`src/rtl/rfid_link_hub.sv`:
```
// Air-link hub: broadcasts the reader line to enabled tags, merges tag replies
// with lowest-index owner arbitration, flags collisions and drives status LEDs.
//
// state   | meaning
// IDLE    | no window open, waiting for a reader command
// LISTEN  | command sent, waiting for the first tag reply
// CAPTURE | owner tag replying, window ends after a quiet stretch
module rfid_link_hub #(
  parameter int NUM_TAGS     = 4,
  parameter int LED_HOLD     = 25_000_000,
  parameter int IDLE_TIMEOUT = 64,
  parameter int LISTEN_MAX   = 4096
) (
  input  logic                                             clk_50m,
  input  logic                                             rst_n,
  input  logic                                             rd_data,
  input  logic                                             cmd_vld,
  input  logic [2:0]                                       cmd_code,
  input  logic [NUM_TAGS-1:0]                              tag_en,
  input  logic [NUM_TAGS-1:0]                              tag_dout,
  output logic [NUM_TAGS-1:0]                              tag_din,
  output logic                                             tag_data,
  output logic [((NUM_TAGS > 1) ? $clog2(NUM_TAGS) : 1)-1:0] owner,
  output logic                                             collision,
  output logic                                             no_reply,
  output logic [7:0]                                       reply_cnt,
  output logic [7:0]                                       coll_cnt,
  output logic                                             led_sort,
  output logic                                             led_query,
  output logic                                             led_ack,
  output logic                                             led_read,
  output logic                                             led_write,
  output logic                                             led_done
);

  localparam int OW = (NUM_TAGS > 1) ? $clog2(NUM_TAGS) : 1;
  localparam int LW = (LISTEN_MAX > 1) ? $clog2(LISTEN_MAX) : 1;
  localparam int IW = (IDLE_TIMEOUT > 1) ? $clog2(IDLE_TIMEOUT) : 1;
  localparam int CW = (LED_HOLD > 1) ? $clog2(LED_HOLD + 1) : 1;

  typedef enum logic [1:0] {
    IDLE    = 2'd0,
    LISTEN  = 2'd1,
    CAPTURE = 2'd2
  } state_t;

  state_t                 state_q, state_d;
  logic [NUM_TAGS-1:0]    tag_din_q, tag_din_d;
  logic [NUM_TAGS-1:0]    t1_q, t1_d;
  logic [NUM_TAGS-1:0]    t1_prev_q;
  logic [LW-1:0]          lst_tmr_q, lst_tmr_d;
  logic [IW-1:0]          idl_tmr_q, idl_tmr_d;
  logic [OW-1:0]          owner_q, owner_d;
  logic                   collision_q, collision_d;
  logic                   no_reply_q, no_reply_d;
  logic                   tag_data_q, tag_data_d;
  logic [7:0]             reply_cnt_q, reply_cnt_d;
  logic [7:0]             coll_cnt_q, coll_cnt_d;
  logic [5:0][CW-1:0]     led_cnt_q, led_cnt_d;
  logic [5:0]             led_q, led_d;

  logic [OW-1:0]          low_idx;
  logic                   multi_act;
  logic [NUM_TAGS-1:0]    owner_mask;
  logic                   own_edge;
  logic                   done_trig;
  logic [5:0]             led_trig;

  assign tag_din_d  = rd_data ? tag_en : '0;
  assign t1_d       = tag_dout & tag_en;
  assign multi_act  = |(t1_q & (t1_q - NUM_TAGS'(1)));
  assign owner_mask = NUM_TAGS'(1) << owner_q;
  assign own_edge   = t1_q[owner_q] ^ t1_prev_q[owner_q];

  always_comb begin
    low_idx = '0;
    for (int i = NUM_TAGS - 1; i >= 0; i--) begin
      if (t1_q[i]) low_idx = OW'(i);
    end
  end

  always_comb begin
    state_d     = state_q;
    lst_tmr_d   = lst_tmr_q;
    idl_tmr_d   = idl_tmr_q;
    owner_d     = owner_q;
    collision_d = collision_q;
    no_reply_d  = 1'b0;
    reply_cnt_d = reply_cnt_q;
    coll_cnt_d  = coll_cnt_q;
    done_trig   = 1'b0;
    // A new command always wins, even over a timeout expiring in the same cycle.
    if (cmd_vld) begin
      state_d     = LISTEN;
      lst_tmr_d   = LW'(LISTEN_MAX - 1);
      collision_d = 1'b0;
    end else begin
      case (state_q)
        LISTEN: begin
          if (|t1_q) begin
            state_d   = CAPTURE;
            owner_d   = low_idx;
            idl_tmr_d = IW'(IDLE_TIMEOUT - 1);
            if (multi_act) collision_d = 1'b1;
          end else if (lst_tmr_q == '0) begin
            state_d    = IDLE;
            no_reply_d = 1'b1;
          end else begin
            lst_tmr_d = lst_tmr_q - LW'(1);
          end
        end
        CAPTURE: begin
          if (|(t1_q & ~owner_mask)) collision_d = 1'b1;
          if (own_edge) begin
            idl_tmr_d = IW'(IDLE_TIMEOUT - 1);
          end else if (idl_tmr_q == '0) begin
            state_d = IDLE;
            if (collision_d) begin
              coll_cnt_d = (coll_cnt_q == 8'hFF) ? 8'hFF : coll_cnt_q + 8'd1;
            end else begin
              reply_cnt_d = (reply_cnt_q == 8'hFF) ? 8'hFF : reply_cnt_q + 8'd1;
              done_trig   = 1'b1;
            end
          end else begin
            idl_tmr_d = idl_tmr_q - IW'(1);
          end
        end
        default: ;
      endcase
    end
  end

  // Merge follows the next state so the first reply bit is not lost on capture.
  assign tag_data_d = (state_d == CAPTURE) ? t1_q[owner_d] : 1'b0;

  always_comb begin
    led_trig = '0;
    for (int i = 0; i < 5; i++) begin
      led_trig[i] = cmd_vld && (cmd_code == 3'(i));
    end
    led_trig[5] = done_trig;
    for (int i = 0; i < 6; i++) begin
      if (led_trig[i])                led_cnt_d[i] = CW'(LED_HOLD);
      else if (led_cnt_q[i] != '0)    led_cnt_d[i] = led_cnt_q[i] - CW'(1);
      else                            led_cnt_d[i] = '0;
      led_d[i] = (led_cnt_d[i] != '0);
    end
  end

  always_ff @(posedge clk_50m or negedge rst_n) begin
    if (!rst_n) begin
      state_q     <= IDLE;
      tag_din_q   <= '0;
      t1_q        <= '0;
      t1_prev_q   <= '0;
      lst_tmr_q   <= '0;
      idl_tmr_q   <= '0;
      owner_q     <= '0;
      collision_q <= 1'b0;
      no_reply_q  <= 1'b0;
      tag_data_q  <= 1'b0;
      reply_cnt_q <= '0;
      coll_cnt_q  <= '0;
      led_cnt_q   <= '0;
      led_q       <= '0;
    end else begin
      state_q     <= state_d;
      tag_din_q   <= tag_din_d;
      t1_q        <= t1_d;
      t1_prev_q   <= t1_q;
      lst_tmr_q   <= lst_tmr_d;
      idl_tmr_q   <= idl_tmr_d;
      owner_q     <= owner_d;
      collision_q <= collision_d;
      no_reply_q  <= no_reply_d;
      tag_data_q  <= tag_data_d;
      reply_cnt_q <= reply_cnt_d;
      coll_cnt_q  <= coll_cnt_d;
      led_cnt_q   <= led_cnt_d;
      led_q       <= led_d;
    end
  end

  assign tag_din   = tag_din_q;
  assign tag_data  = tag_data_q;
  assign owner     = owner_q;
  assign collision = collision_q;
  assign no_reply  = no_reply_q;
  assign reply_cnt = reply_cnt_q;
  assign coll_cnt  = coll_cnt_q;
  assign led_sort  = led_q[0];
  assign led_query = led_q[1];
  assign led_ack   = led_q[2];
  assign led_read  = led_q[3];
  assign led_write = led_q[4];
  assign led_done  = led_q[5];

endmodule

```
`config.mk`:
```
export PLATFORM = asap7
export DESIGN_NAME = rfid_link_hub
export DESIGN_NICKNAME = d
export VERILOG_FILES = /design/src/rtl/rfid_link_hub.sv
export SDC_FILE = /design/constraint.sdc
export NUM_CORES = 1
export LEC_CHECK = 0
export ABC_AREA = 1
export BUFFER_PORTS_ARGS = -buffer_cell BUFx2_ASAP7_75t_R
export CAP_MARGIN = 10
export CORE_UTILIZATION = 40
export CORNER = WC
export DETAILED_ROUTE_END_ITERATION = 10
export HOLD_SLACK_MARGIN = 6.0
export MAX_ROUTING_LAYER = M5
export PLACE_DENSITY = 0.59
export SLEW_MARGIN = 20
export SYNTH_ARGS = -nofsm -noshare
export SYNTH_HDL_FRONTEND = slang
export SYNTH_SLANG_ARGS = --single-unit
```
`constraint.sdc`:
```
# times in ps, capacitances in fF
create_clock -name clk_50m -period 710 [get_ports clk_50m]
set_input_delay 35.5 -clock clk_50m [delete_from_list [all_inputs] [get_ports clk_50m]]
set_output_delay 35.5 -clock clk_50m [all_outputs]
set_load 3 [all_outputs]
```
==> results of run 1 <==
==> Yosys cell counts, drive strengths merged (36+ instances only) <==
cell	count	area, sq um
AND2	82	7.173
AND3	48	4.199
AO21	86	7.523
AOI21	55	6.415
DFFASRHQN	209	79.23
INV	194	8.646
NAND2	219	20.03
NAND3	40	6.809
NOR2	176	15.92
OAI21	91	10.61
XNOR2	36	5.774
XOR2	63	10.10
==> metal layers <==
layer | routed length [microns] | part of all wire | vias to the layer above
M4 | 157 | 0.049 | 41
M6 | 0 | 0 | 0
M1 | - | - | 4777
M2 | 1395 | 0.44 | 6781
M3 | 1600 | 0.50 | 273
M5 | 52 | 0.016 | 0
M7 | 0 | 0 | -
==> worst paths after layout <==
check	startpoint	end	slack, ps	depth (start not counted)
min	cmd_vld	state_q[1]$_DFF_PN0_	14	3
max in group asynchronous	rst_n	led_cnt_q[70]$_DFF_PN0_	603	4
max	owner[0]$_DFF_PN0_	idl_tmr_q[4]$_DFFE_PN0P_	88	11
min in group asynchronous	rst_n	led_cnt_q[83]$_DFF_PN0_	26	4
max reg2reg	owner[0]$_DFF_PN0_	idl_tmr_q[4]$_DFFE_PN0P_	88	11
min reg2reg	idl_tmr_q[5]$_DFFE_PN0P_	idl_tmr_q[5]$_DFFE_PN0P_	84	1
==> cells by family (layout without fill, tap and decap cells) <==
family                     count (synthesis)  in the layout  synth area share
AOI/OAI and AO/OA                        262            262            0.1445
xor gates and xnor gates                  99             99           0.08144
adders and majority gates                  1              1         0.0006730
buffers and inverters                    224            305           0.05781
DFF                                      209            209            0.4064
other                                      1            209         0.0002243
and+or+nand+nor                          613            613            0.3090
==> critical path, delay by kind of cell, from the launching register on <==
family	cells	cell delay (ps)
buffers and inverters	2	68
DFF	1	162
AOI/OAI and AO/OA	5	214
and+or+nand+nor	4	135
==> sequential cells by signal (all words and copies together) (netlist names) <==
signal / flops
reply_cnt: 8
tag_din: 4
t1_q: 4
no_reply: 1
lst_tmr_q: 12
led_q: 6
owner: 2
coll_cnt: 8
tag_data: 1
collision: 1
led_cnt_q: 150
state_q: 2
idl_tmr_q: 6
t1_prev_q: 4
==> layout by cell type (no fill, tap or decap), drive strengths merged, types with 36 or more instances in the layout <==
cell type,instances
NAND2,219
DFFASRHQN,209
TIEHI,209
INV,195
NOR2,176
BUF,110
OAI21,91
AO21,86
AND2,82
XOR2,63
AOI21,55
AND3,48
NAND3,40
XNOR2,36
==> per-stage QoR <==
| stage | hold WS (ps) | instances |
|---|---|---|
| finish | 13.53 | 1860 |
| global route | 10.04 | 1860 |
| CTS | 9.313 | 1860 |
| detailed placement | 71.35 | 1806 |
| global placement | 71.44 | 1806 |
| floorplan | 7.252 | 1617 |
==> power breakdown <==
part | internal (mW) | switching, mW
clock network | 0.127 | 0.0949
registers | 0.283 | 0.0459
logic | 0.137 | 0.148
total | 0.547 | 0.288
==> cell type report <==
| cell class | count | share of cell area |
|---|---|---|
| sequential | 209 | 0.3628 |
| clock inverter | 1 | 0.0003338 |
| multi-input combinational | 975 | 0.4781 |
| tie | 209 | 0.04186 |
| inverter | 194 | 0.03959 |
| tap | 162 | 0.02163 |
| clock buffer | 24 | 0.02583 |
| timing repair buffer | 86 | 0.02991 |
==> metrics, run 1 <==
total track usage 0.08740; endpoints failing hold 0; Gate Count Post-Synth 1409; FMAX between 1.5 and 2 GHz; CTS Buf Count 15; clock transition at the registers of the reported paths 23 ps; syn avg cell area 0.1384 sq um; ys flop type DFFASRHQNx1; Seq. cell area 79.23 sq um; GR Layer Usage M2 0.1665; Die Y 24.08 microns; Seq cells post-synth 209; Slew headroom 0.3084; CTS H-Tree Depth 1; die area 579.7 sq um; number of I/O pins 46; ANT cells 0; routability congestion estimate 0.5957; Slowest cell on crit path DFFASRHQNx1; Final Max Slew Viols 0; peak supply drop 2.974 mV; final core occ 0.4533; DR WL/cell 1.723 microns; PortBufs 45; initial core utilization 0.4046; worst slack at placement a little under 90 ps; Final ANT Viol Nets 0; Final setup viols 0; Filler Cell Count around 2500; # clock sinks 209; Synth cell types 36; first-pass GRT wire length 5298 microns; # hold bufs at CTS 29; critical path peak fanout 10; largest net degree at the start of global routing 69; Worst-Skew Late Latency 117 ps; final worst slack 88.37 ps; Power Density 3837 nW/um^2; Root Driver BUFx8; postcts setup bufs 0; CP Cell Sequence NOR2x1 > INVx1 > AOI21x1 > NOR2x1 > NAND2x1 > AOI21x1 > AO21x1 > INVx1 > AO21x1 > NAND2x1 > AO21x1; startpoint types flip-flop; Arrival @ worst endpoint 701 ps; Final Skew 10.87 ps; min Tclk post-route between 600 and 700 ps; sequential share of the synthesized area 0.4064; slowest stage delay, CP 162 ps; vias in the first global route 11080; detailed-route DRC error count 0; Tcrit/Tclk final 0.8755; Worst Tran Pin Value around 220 ps; RSZ-0062 raised after global routing no; Worst EP required 789 ps; GRT overflow 0; asr flop ratio synth 1.000; M3 Resource Use GR 0.1383; post-route design area around 220 sq um; Die W 24.08 microns; Placed Area 210.5 sq um; CP Capture Type flip-flop; CTS tree built; vias per std cell roughly 6.4; Min-Delay Path Class in2reg; Power Total 0.8380 mW; Std-Cell Rows 81; MaxCap Viol Count 0; GRT M4 Usage 0.01114; area of the multi-input gates roughly 100 sq um; Syn. warnings 1; Iteration-0 DRC Markers 159; clk buf depth 3; mapped cell area 195.0 sq um; fraction of layout cells with a size suffix above 1 0.2102; DP Wirelength 2416 microns; Leak 2297 nW; Routed WL 3205 microns; vias 11870; Layout area overhead 12.02%; status completed; Top cell by count, worst path AO21x1; layer with the highest usage M2; Nets approximately 1700; Fin Setup TNS 0 ps; TritonRoute pass-1 iters 4; Setup CP Type reg2reg; core area 481.8 sq um
Note: power is estimated with default switching activity, not from simulation.
==> run 2, diff against run 1 <==
--- a/config.mk
+++ b/config.mk
@@ -8,12 +8,13 @@
 export ABC_AREA = 1
 export BUFFER_PORTS_ARGS = -buffer_cell BUFx2_ASAP7_75t_R
 export CAP_MARGIN = 10
+export CORE_MARGIN = 2.5
 export CORE_UTILIZATION = 40
 export CORNER = WC
 export DETAILED_ROUTE_END_ITERATION = 10
 export HOLD_SLACK_MARGIN = 6.0
 export MAX_ROUTING_LAYER = M5
-export PLACE_DENSITY = 0.59
+export PLACE_DENSITY = 0.61
 export SLEW_MARGIN = 20
 export SYNTH_ARGS = -nofsm -noshare
 export SYNTH_HDL_FRONTEND = slang
==> constraint.sdc (replaced) <==
# times in ps, capacitances in fF
create_clock -name clk_50m -period 570 [get_ports clk_50m]
set_input_delay 28.5 -clock clk_50m [delete_from_list [all_inputs] [get_ports clk_50m]]
set_output_delay 28.5 -clock clk_50m [all_outputs]
set_load 3 [all_outputs]
==> run 2 against run 1 <==
Compared with the run above: clock power grew 20%; combinational power grew 33%; non-clock buffer count is 71 higher; sequential cell count did not move; utilization grew 1.1 points; hold slack gained 5.9 ps; register-to-register slack worse by 68 ps; critical endpoint is now led_q[1]$_DFF_PN0_.
==> metrics, run 2 (synthesis results as in run 1) <==
status completed; DR WL/cell 1.723 microns; CP Capture Type flip-flop; most frequent cells in the layout DFFASRHQNx1 (209), TIEHIx1 (209), NAND2x1 (204); Final Max Slew Viols 0; cell family with most CP delay simple AND/OR/NAND/NOR gates; Min-Delay Path Class in2reg; first-pass GRT wire length between 5000 and 6000 microns; worst reg-to-reg path cell count 11; Biggest register led_cnt_q; die area ~730 sq um; final worst slack 20.37 ps; Top cell by count, worst path AND2x2; GRT overflow 0; CTS tree built; clock transition at the registers of the reported paths 21 ps; Routed WL 3327 microns; CP Cell Sequence NAND2x2 > NOR2x2 > BUFx2 > AND2x2 > AND2x2 > NAND2x1 > NOR2x1 > XOR2x2 > OAI21x1 > NOR3x1 > NAND3x1; PortBufs 45; DR top layer M5; MaxCap Viol Count 0; peak supply drop 2.782 mV; Slew headroom 0.3667; RSZ-0062 raised after global routing no; Final ANT Viol Nets 0; ANT cells 0; # clock sinks 209; Iteration-0 DRC Markers 156; number of I/O pins 46; Die W 27.08 microns; vias 12180; detailed-route DRC error count 0; Worst Tran Pin Value 202.6 ps; fraction of layout cells with a size suffix above 1 0.2425; hold path start tag_dout[3]; clk buf depth 3; critical path peak fanout 7; initial core utilization 0.4046; TritonRoute pass-1 iters 4; Arrival @ worst endpoint approximately 630 ps; Leak 2424 nW; largest net degree at the start of global routing 61; RR Startpoint led_cnt_q[26]$_DFF_PN0_; CTS H-Tree Depth 1; slowest stage delay, CP 109 ps; Die Y 27.08 microns; WL M3 1649 microns; worst slack at placement 14.13 ps; DP Wirelength 2535 microns; Worst-Skew Late Latency 119 ps; Min-Delay Endpoint t1_q[3]$_DFF_PN0_; Setup CP Type reg2reg; routed wl M4 ~170 microns; Layout area overhead 14.77%; Root Driver BUFx8; Slowest cell on crit path DFFASRHQNx1; wire length on M2 1440 microns; Std-Cell Rows 81; Reg-to-Reg End led_q[1]$_DFF_PN0_; min Tclk post-route 549.6 ps; Layout Cells excl Fill 1931; Worst EP required 651 ps; vias in the first global route 11480; hold path cells 5; placed cells 1863; startpoint types flip-flop; r2r setup slk 20 ps; Regs by FF count led_cnt_q x150, lst_tmr_q x12; endpoints failing hold 0; vias per std cell ~6.3; CTS Buf Count 15; routability congestion estimate 0.6215; total track usage 0.07144; Buf/Inv on CP 1; Fin Setup TNS 0 ps; Power Density about 4700 nW/um^2; Final Skew 11.21 ps; max reg flops 150; FMAX 1.819 GHz; core area 481.8 sq um; Tcrit/Tclk final 0.9643; Final setup viols 0; Nets 1776
[run 2: worst reg2reg max path, stage by stage, from the launching register on]
cell and delay [ps]:
DFFASRHQNx1 109, NAND2x2 41, NOR2x2 29, BUFx2 45, AND2x2 52, AND2x2 45
NAND2x1 29, NOR2x1 31, XOR2x2 46, OAI21x1 26, NOR3x1 33, NAND3x1 28
[run 2: repair_timing]
action,4_1_cts,5_1_grt
hold endpoints to repair,79,0
setup buffers,0,11
hold buffers,32,0
setup endpoints to repair,0,3
[run 2: per-stage QoR]
stage / util / total power, mW / area [sq um] / hold WS [ps]
2_1_floorplan: - / 0.7362 / 204.1 / 0.2522
3_3_place_gp: 0.4460 / 0.7828 / 214.9 / 58.66
3_5_place_dp: 0.4460 / 0.7846 / 214.9 / 57.48
4_1_cts: 0.4623 / 1.058 / 222.7 / 11.29
5_1_grt: 0.4644 / 1.093 / 223.8 / 12.44
6_report: 0.4644 / 1.050 / 223.8 / 19.47
[run 2: per-layer routing]
| layer | GRT usage | vias up |
|---|---|---|
| M1 | - | 4920 |
| M5 | 0.009728 | 0 |
| M3 | 0.1110 | 291 |
| M7 | - | - |
| M2 | 0.1341 | 6913 |
| M6 | - | 0 |
| M4 | 0.01101 | 52 |
[run 2: area by class of cell]
class | count | area, sq um
inverter | 194 | 8.646
sequential | 209 | 79.23
clock buffer | 21 | 5.118
timing repair buffer | 157 | 12.13
tap | 162 | 4.724
fill | 2490 | 258.1
tie | 209 | 9.142
clock inverter | 4 | 0.2916
multi-input combinational | 975 | 104.5
[run 2: worst max-delay path by stage]
stage,start,endpoint,slack [ps],depth (start not counted)
after floorplan,led_cnt_q[75]$_DFF_PN0_,led_q[3]$_DFF_PN0_,21,13
after global placement,led_cnt_q[25]$_DFF_PN0_,led_q[1]$_DFF_PN0_,14,11
after detailed placement,led_cnt_q[25]$_DFF_PN0_,led_q[1]$_DFF_PN0_,14,11
after CTS,led_cnt_q[25]$_DFF_PN0_,led_q[1]$_DFF_PN0_,12,11
after global routing,led_cnt_q[26]$_DFF_PN0_,led_q[1]$_DFF_PN0_,0.2,11
final,led_cnt_q[26]$_DFF_PN0_,led_q[1]$_DFF_PN0_,20,11
[run 2: power breakdown]
group          total [mW]  internal (mW)  switching, mW
Clock               0.267          0.146          0.121
Sequential          0.400          0.352         0.0476
Combinational       0.383          0.183          0.198
==> run 3, diff against run 2 <==
--- a/config.mk
+++ b/config.mk
@@ -11,10 +11,12 @@
 export CORE_MARGIN = 2.5
 export CORE_UTILIZATION = 40
 export CORNER = WC
+export CTS_BUF_LIST = BUFx8_ASAP7_75t_R
 export DETAILED_ROUTE_END_ITERATION = 10
 export HOLD_SLACK_MARGIN = 6.0
 export MAX_ROUTING_LAYER = M5
-export PLACE_DENSITY = 0.61
+export PLACE_DENSITY = 0.59
+export SKIP_LAST_GASP = 1
 export SLEW_MARGIN = 20
 export SYNTH_ARGS = -nofsm -noshare
 export SYNTH_HDL_FRONTEND = slang
==> constraint.sdc (replaced) <==
# times in ps, capacitances in fF
create_clock -name clk_50m -period 670 [get_ports clk_50m]
set_input_delay 33.5 -clock clk_50m [delete_from_list [all_inputs] [get_ports clk_50m]]
set_output_delay 33.5 -clock clk_50m [all_outputs]
set_load 3 [all_outputs]
==> run 3 against run 2 <==
Compared with the run above: via count is 1.7% lower; fmax is 9.4% lower; worst setup slack better by 43 ps; total power is 12% lower; sequential share of layout area is 0.39 points higher; critical path depth is 1 higher; die area stayed put; sequential power is 14% lower; clock skew is 2.8 ps lower; count of clock-buffer cells in the layout is 19 higher; final cell count is 2.0% lower; critical path type unchanged; largest power group unchanged.
==> metrics, run 3 (synthesis results as in run 1) <==
Iteration-0 DRC Markers between 200 and 250; RR Startpoint led_cnt_q[75]$_DFF_PN0_; Power Density 4158 nW/um^2; Arrival @ worst endpoint 693 ps; area of the multi-input gates 104.4 sq um; Biggest register led_cnt_q; peak supply drop ~2.7 mV; total track usage 0.07121; Comb power frac 0.336; CTS Buf Count 29; Final setup viols 0; most frequent cells in the layout DFFASRHQNx1 (209), TIEHIx1 (209), NAND2x1 (204); max reg flops 150; startpoint types flip-flop; status completed; endpoints failing hold 0; die area 733.2 sq um; hold path cells 3; Filler Cell Count 2523; r2r setup slk 63 ps; fraction of layout cells with a size suffix above 1 0.2213; Power Total around 0.92 mW; Leak 2338 nW; Worst Tran Pin Value around 210 ps; critical path peak fanout 13; worst reg-to-reg path cell count 12; vias 11970; internal cell power 0.6055 mW; GRT overflow 0; first-pass GRT wire length 5464 microns; routability congestion estimate roughly 0.58; Worst-Skew Late Latency 121 ps; largest net degree at the start of global routing 81; Final Skew about 8.4 ps; Min-Delay Endpoint led_cnt_q[87]$_DFF_PN0_; CP Capture Type flip-flop; Die Y 27.08 microns; Slew headroom 0.3412; DR WL/cell approximately 1.8 microns; Std-Cell Rows 81; FMAX between 1.5 and 2 GHz; initial core utilization 0.4046; Reg power frac 0.376; clock transition at the registers of the reported paths 22 ps; vias in the first global route 11320; Final ANT Viol Nets 0; detailed-route DRC error count 0; number of I/O pins 46; P_sw about 0.31 mW; Die W ~27 microns; hold slack 11.79 ps; clk buf depth 3; Layout area overhead 13.51%; ANT cells 0; switching part of the total power 0.3394; Min-Delay Path Class in2reg; core area 481.8 sq um; # clock sinks 209; # hold bufs at CTS 30; Tcrit/Tclk final 0.9055; Worst EP required roughly 760 ps; MaxCap Viol Count 0; hold path start cmd_code[0]; CTS H-Tree Depth 1; RSZ-0062 raised after global routing no; PortBufs between 40 and 50; placed cells 1810; Setup CP Type reg2reg; vias per std cell 6.325; min Tclk post-route slightly above 600 ps; Seq. cell area 79.23 sq um; worst slack at placement 64.59 ps; CTS tree built; Root Driver BUFx8; Regs by FF count led_cnt_q x150, lst_tmr_q x12; Fin Setup TNS 0 ps; Routed WL roughly 3300 microns; Clock Power Share 0.288; DP Wirelength 2447 microns; Nets between 1500 and 2000; Layout Cells excl Fill 1893; Reg-to-Reg End led_q[3]$_DFF_PN0_; crit path from led_cnt_q[75]$_DFF_PN0_; TritonRoute pass-1 iters 3; postcts setup bufs 0; Final Max Slew Viols 0; final worst slack 63.35 ps
[run 3: changes by cell type in the layout (fill, tap and decap cells not counted), moves of 4 or more]
cell	delta
BUFx2	-60
BUFx6f	-5
BUFx16f	-10
BUFx8	+34
BUFx3	-4
INVx1	+7
INVx3	-4
[run 3: worst max path at each step]
stage | to | slack, ps
6_report | led_q[3]$_DFF_PN0_ | 63
5_1_grt | led_q[3]$_DFF_PN0_ | 38
3_5_place_dp | led_q[2]$_DFF_PN0_ | 65
3_3_place_gp | led_q[1]$_DFF_PN0_ | 70
4_1_cts | led_q[3]$_DFF_PN0_ | 63
2_1_floorplan | led_q[3]$_DFF_PN0_ | 121
[run 3: through the flow]
stage	cell area (sq um)	util
6_report	221.3	0.4593
5_1_grt	221.3	0.4593
3_3_place_gp	210.8	0.4375
3_5_place_dp	210.8	0.4375
4_1_cts	220.6	0.4578
2_1_floorplan	204.1	-
[run 3: routing by layer]
metal	part of all wire	global-route usage	wire, microns	vias to the layer above
M1	-	-	-	4832
M2	0.43	0.1288	1423	6798
M3	0.49	0.1131	1639	277
M4	0.053	0.01326	175	67
M5	0.025	0.009620	83	0
M6	0	-	0	0
M7	0	-	0	-
[run 3: power groups by stage]
stage / Combinational [mW] / Sequential (mW) / Clock, mW
floorplan: 0.282 / 0.345 / 0
global placement: 0.305 / 0.351 / 0
detailed placement: 0.306 / 0.351 / 0
CTS: 0.310 / 0.347 / 0.272
global route: 0.327 / 0.350 / 0.283
finish: 0.309 / 0.346 / 0.265
[run 3: worst max-delay path: stages (launching register included)]
cell,delay [ps]
DFFASRHQNx1,120
NAND2x2,46
NOR2x2,43
NAND2x2,35
NOR2x2,33
NAND2x2,28
NOR2x1,28
NAND2x2,28
BUFx2,73
NAND2x1,37
NAND3x1,39
NOR3x1,27
NAND3x1,30
[run 3: final cells by class]
cell class	count	area share
clock buffers	40	0.03162
clock inverters	10	0.002174
inverters	194	0.03907
multi-input cells	975	0.4719
flip-flops and latches	209	0.3580
well taps	162	0.02135
tie cells	209	0.04131
repair buffers	94	0.03459
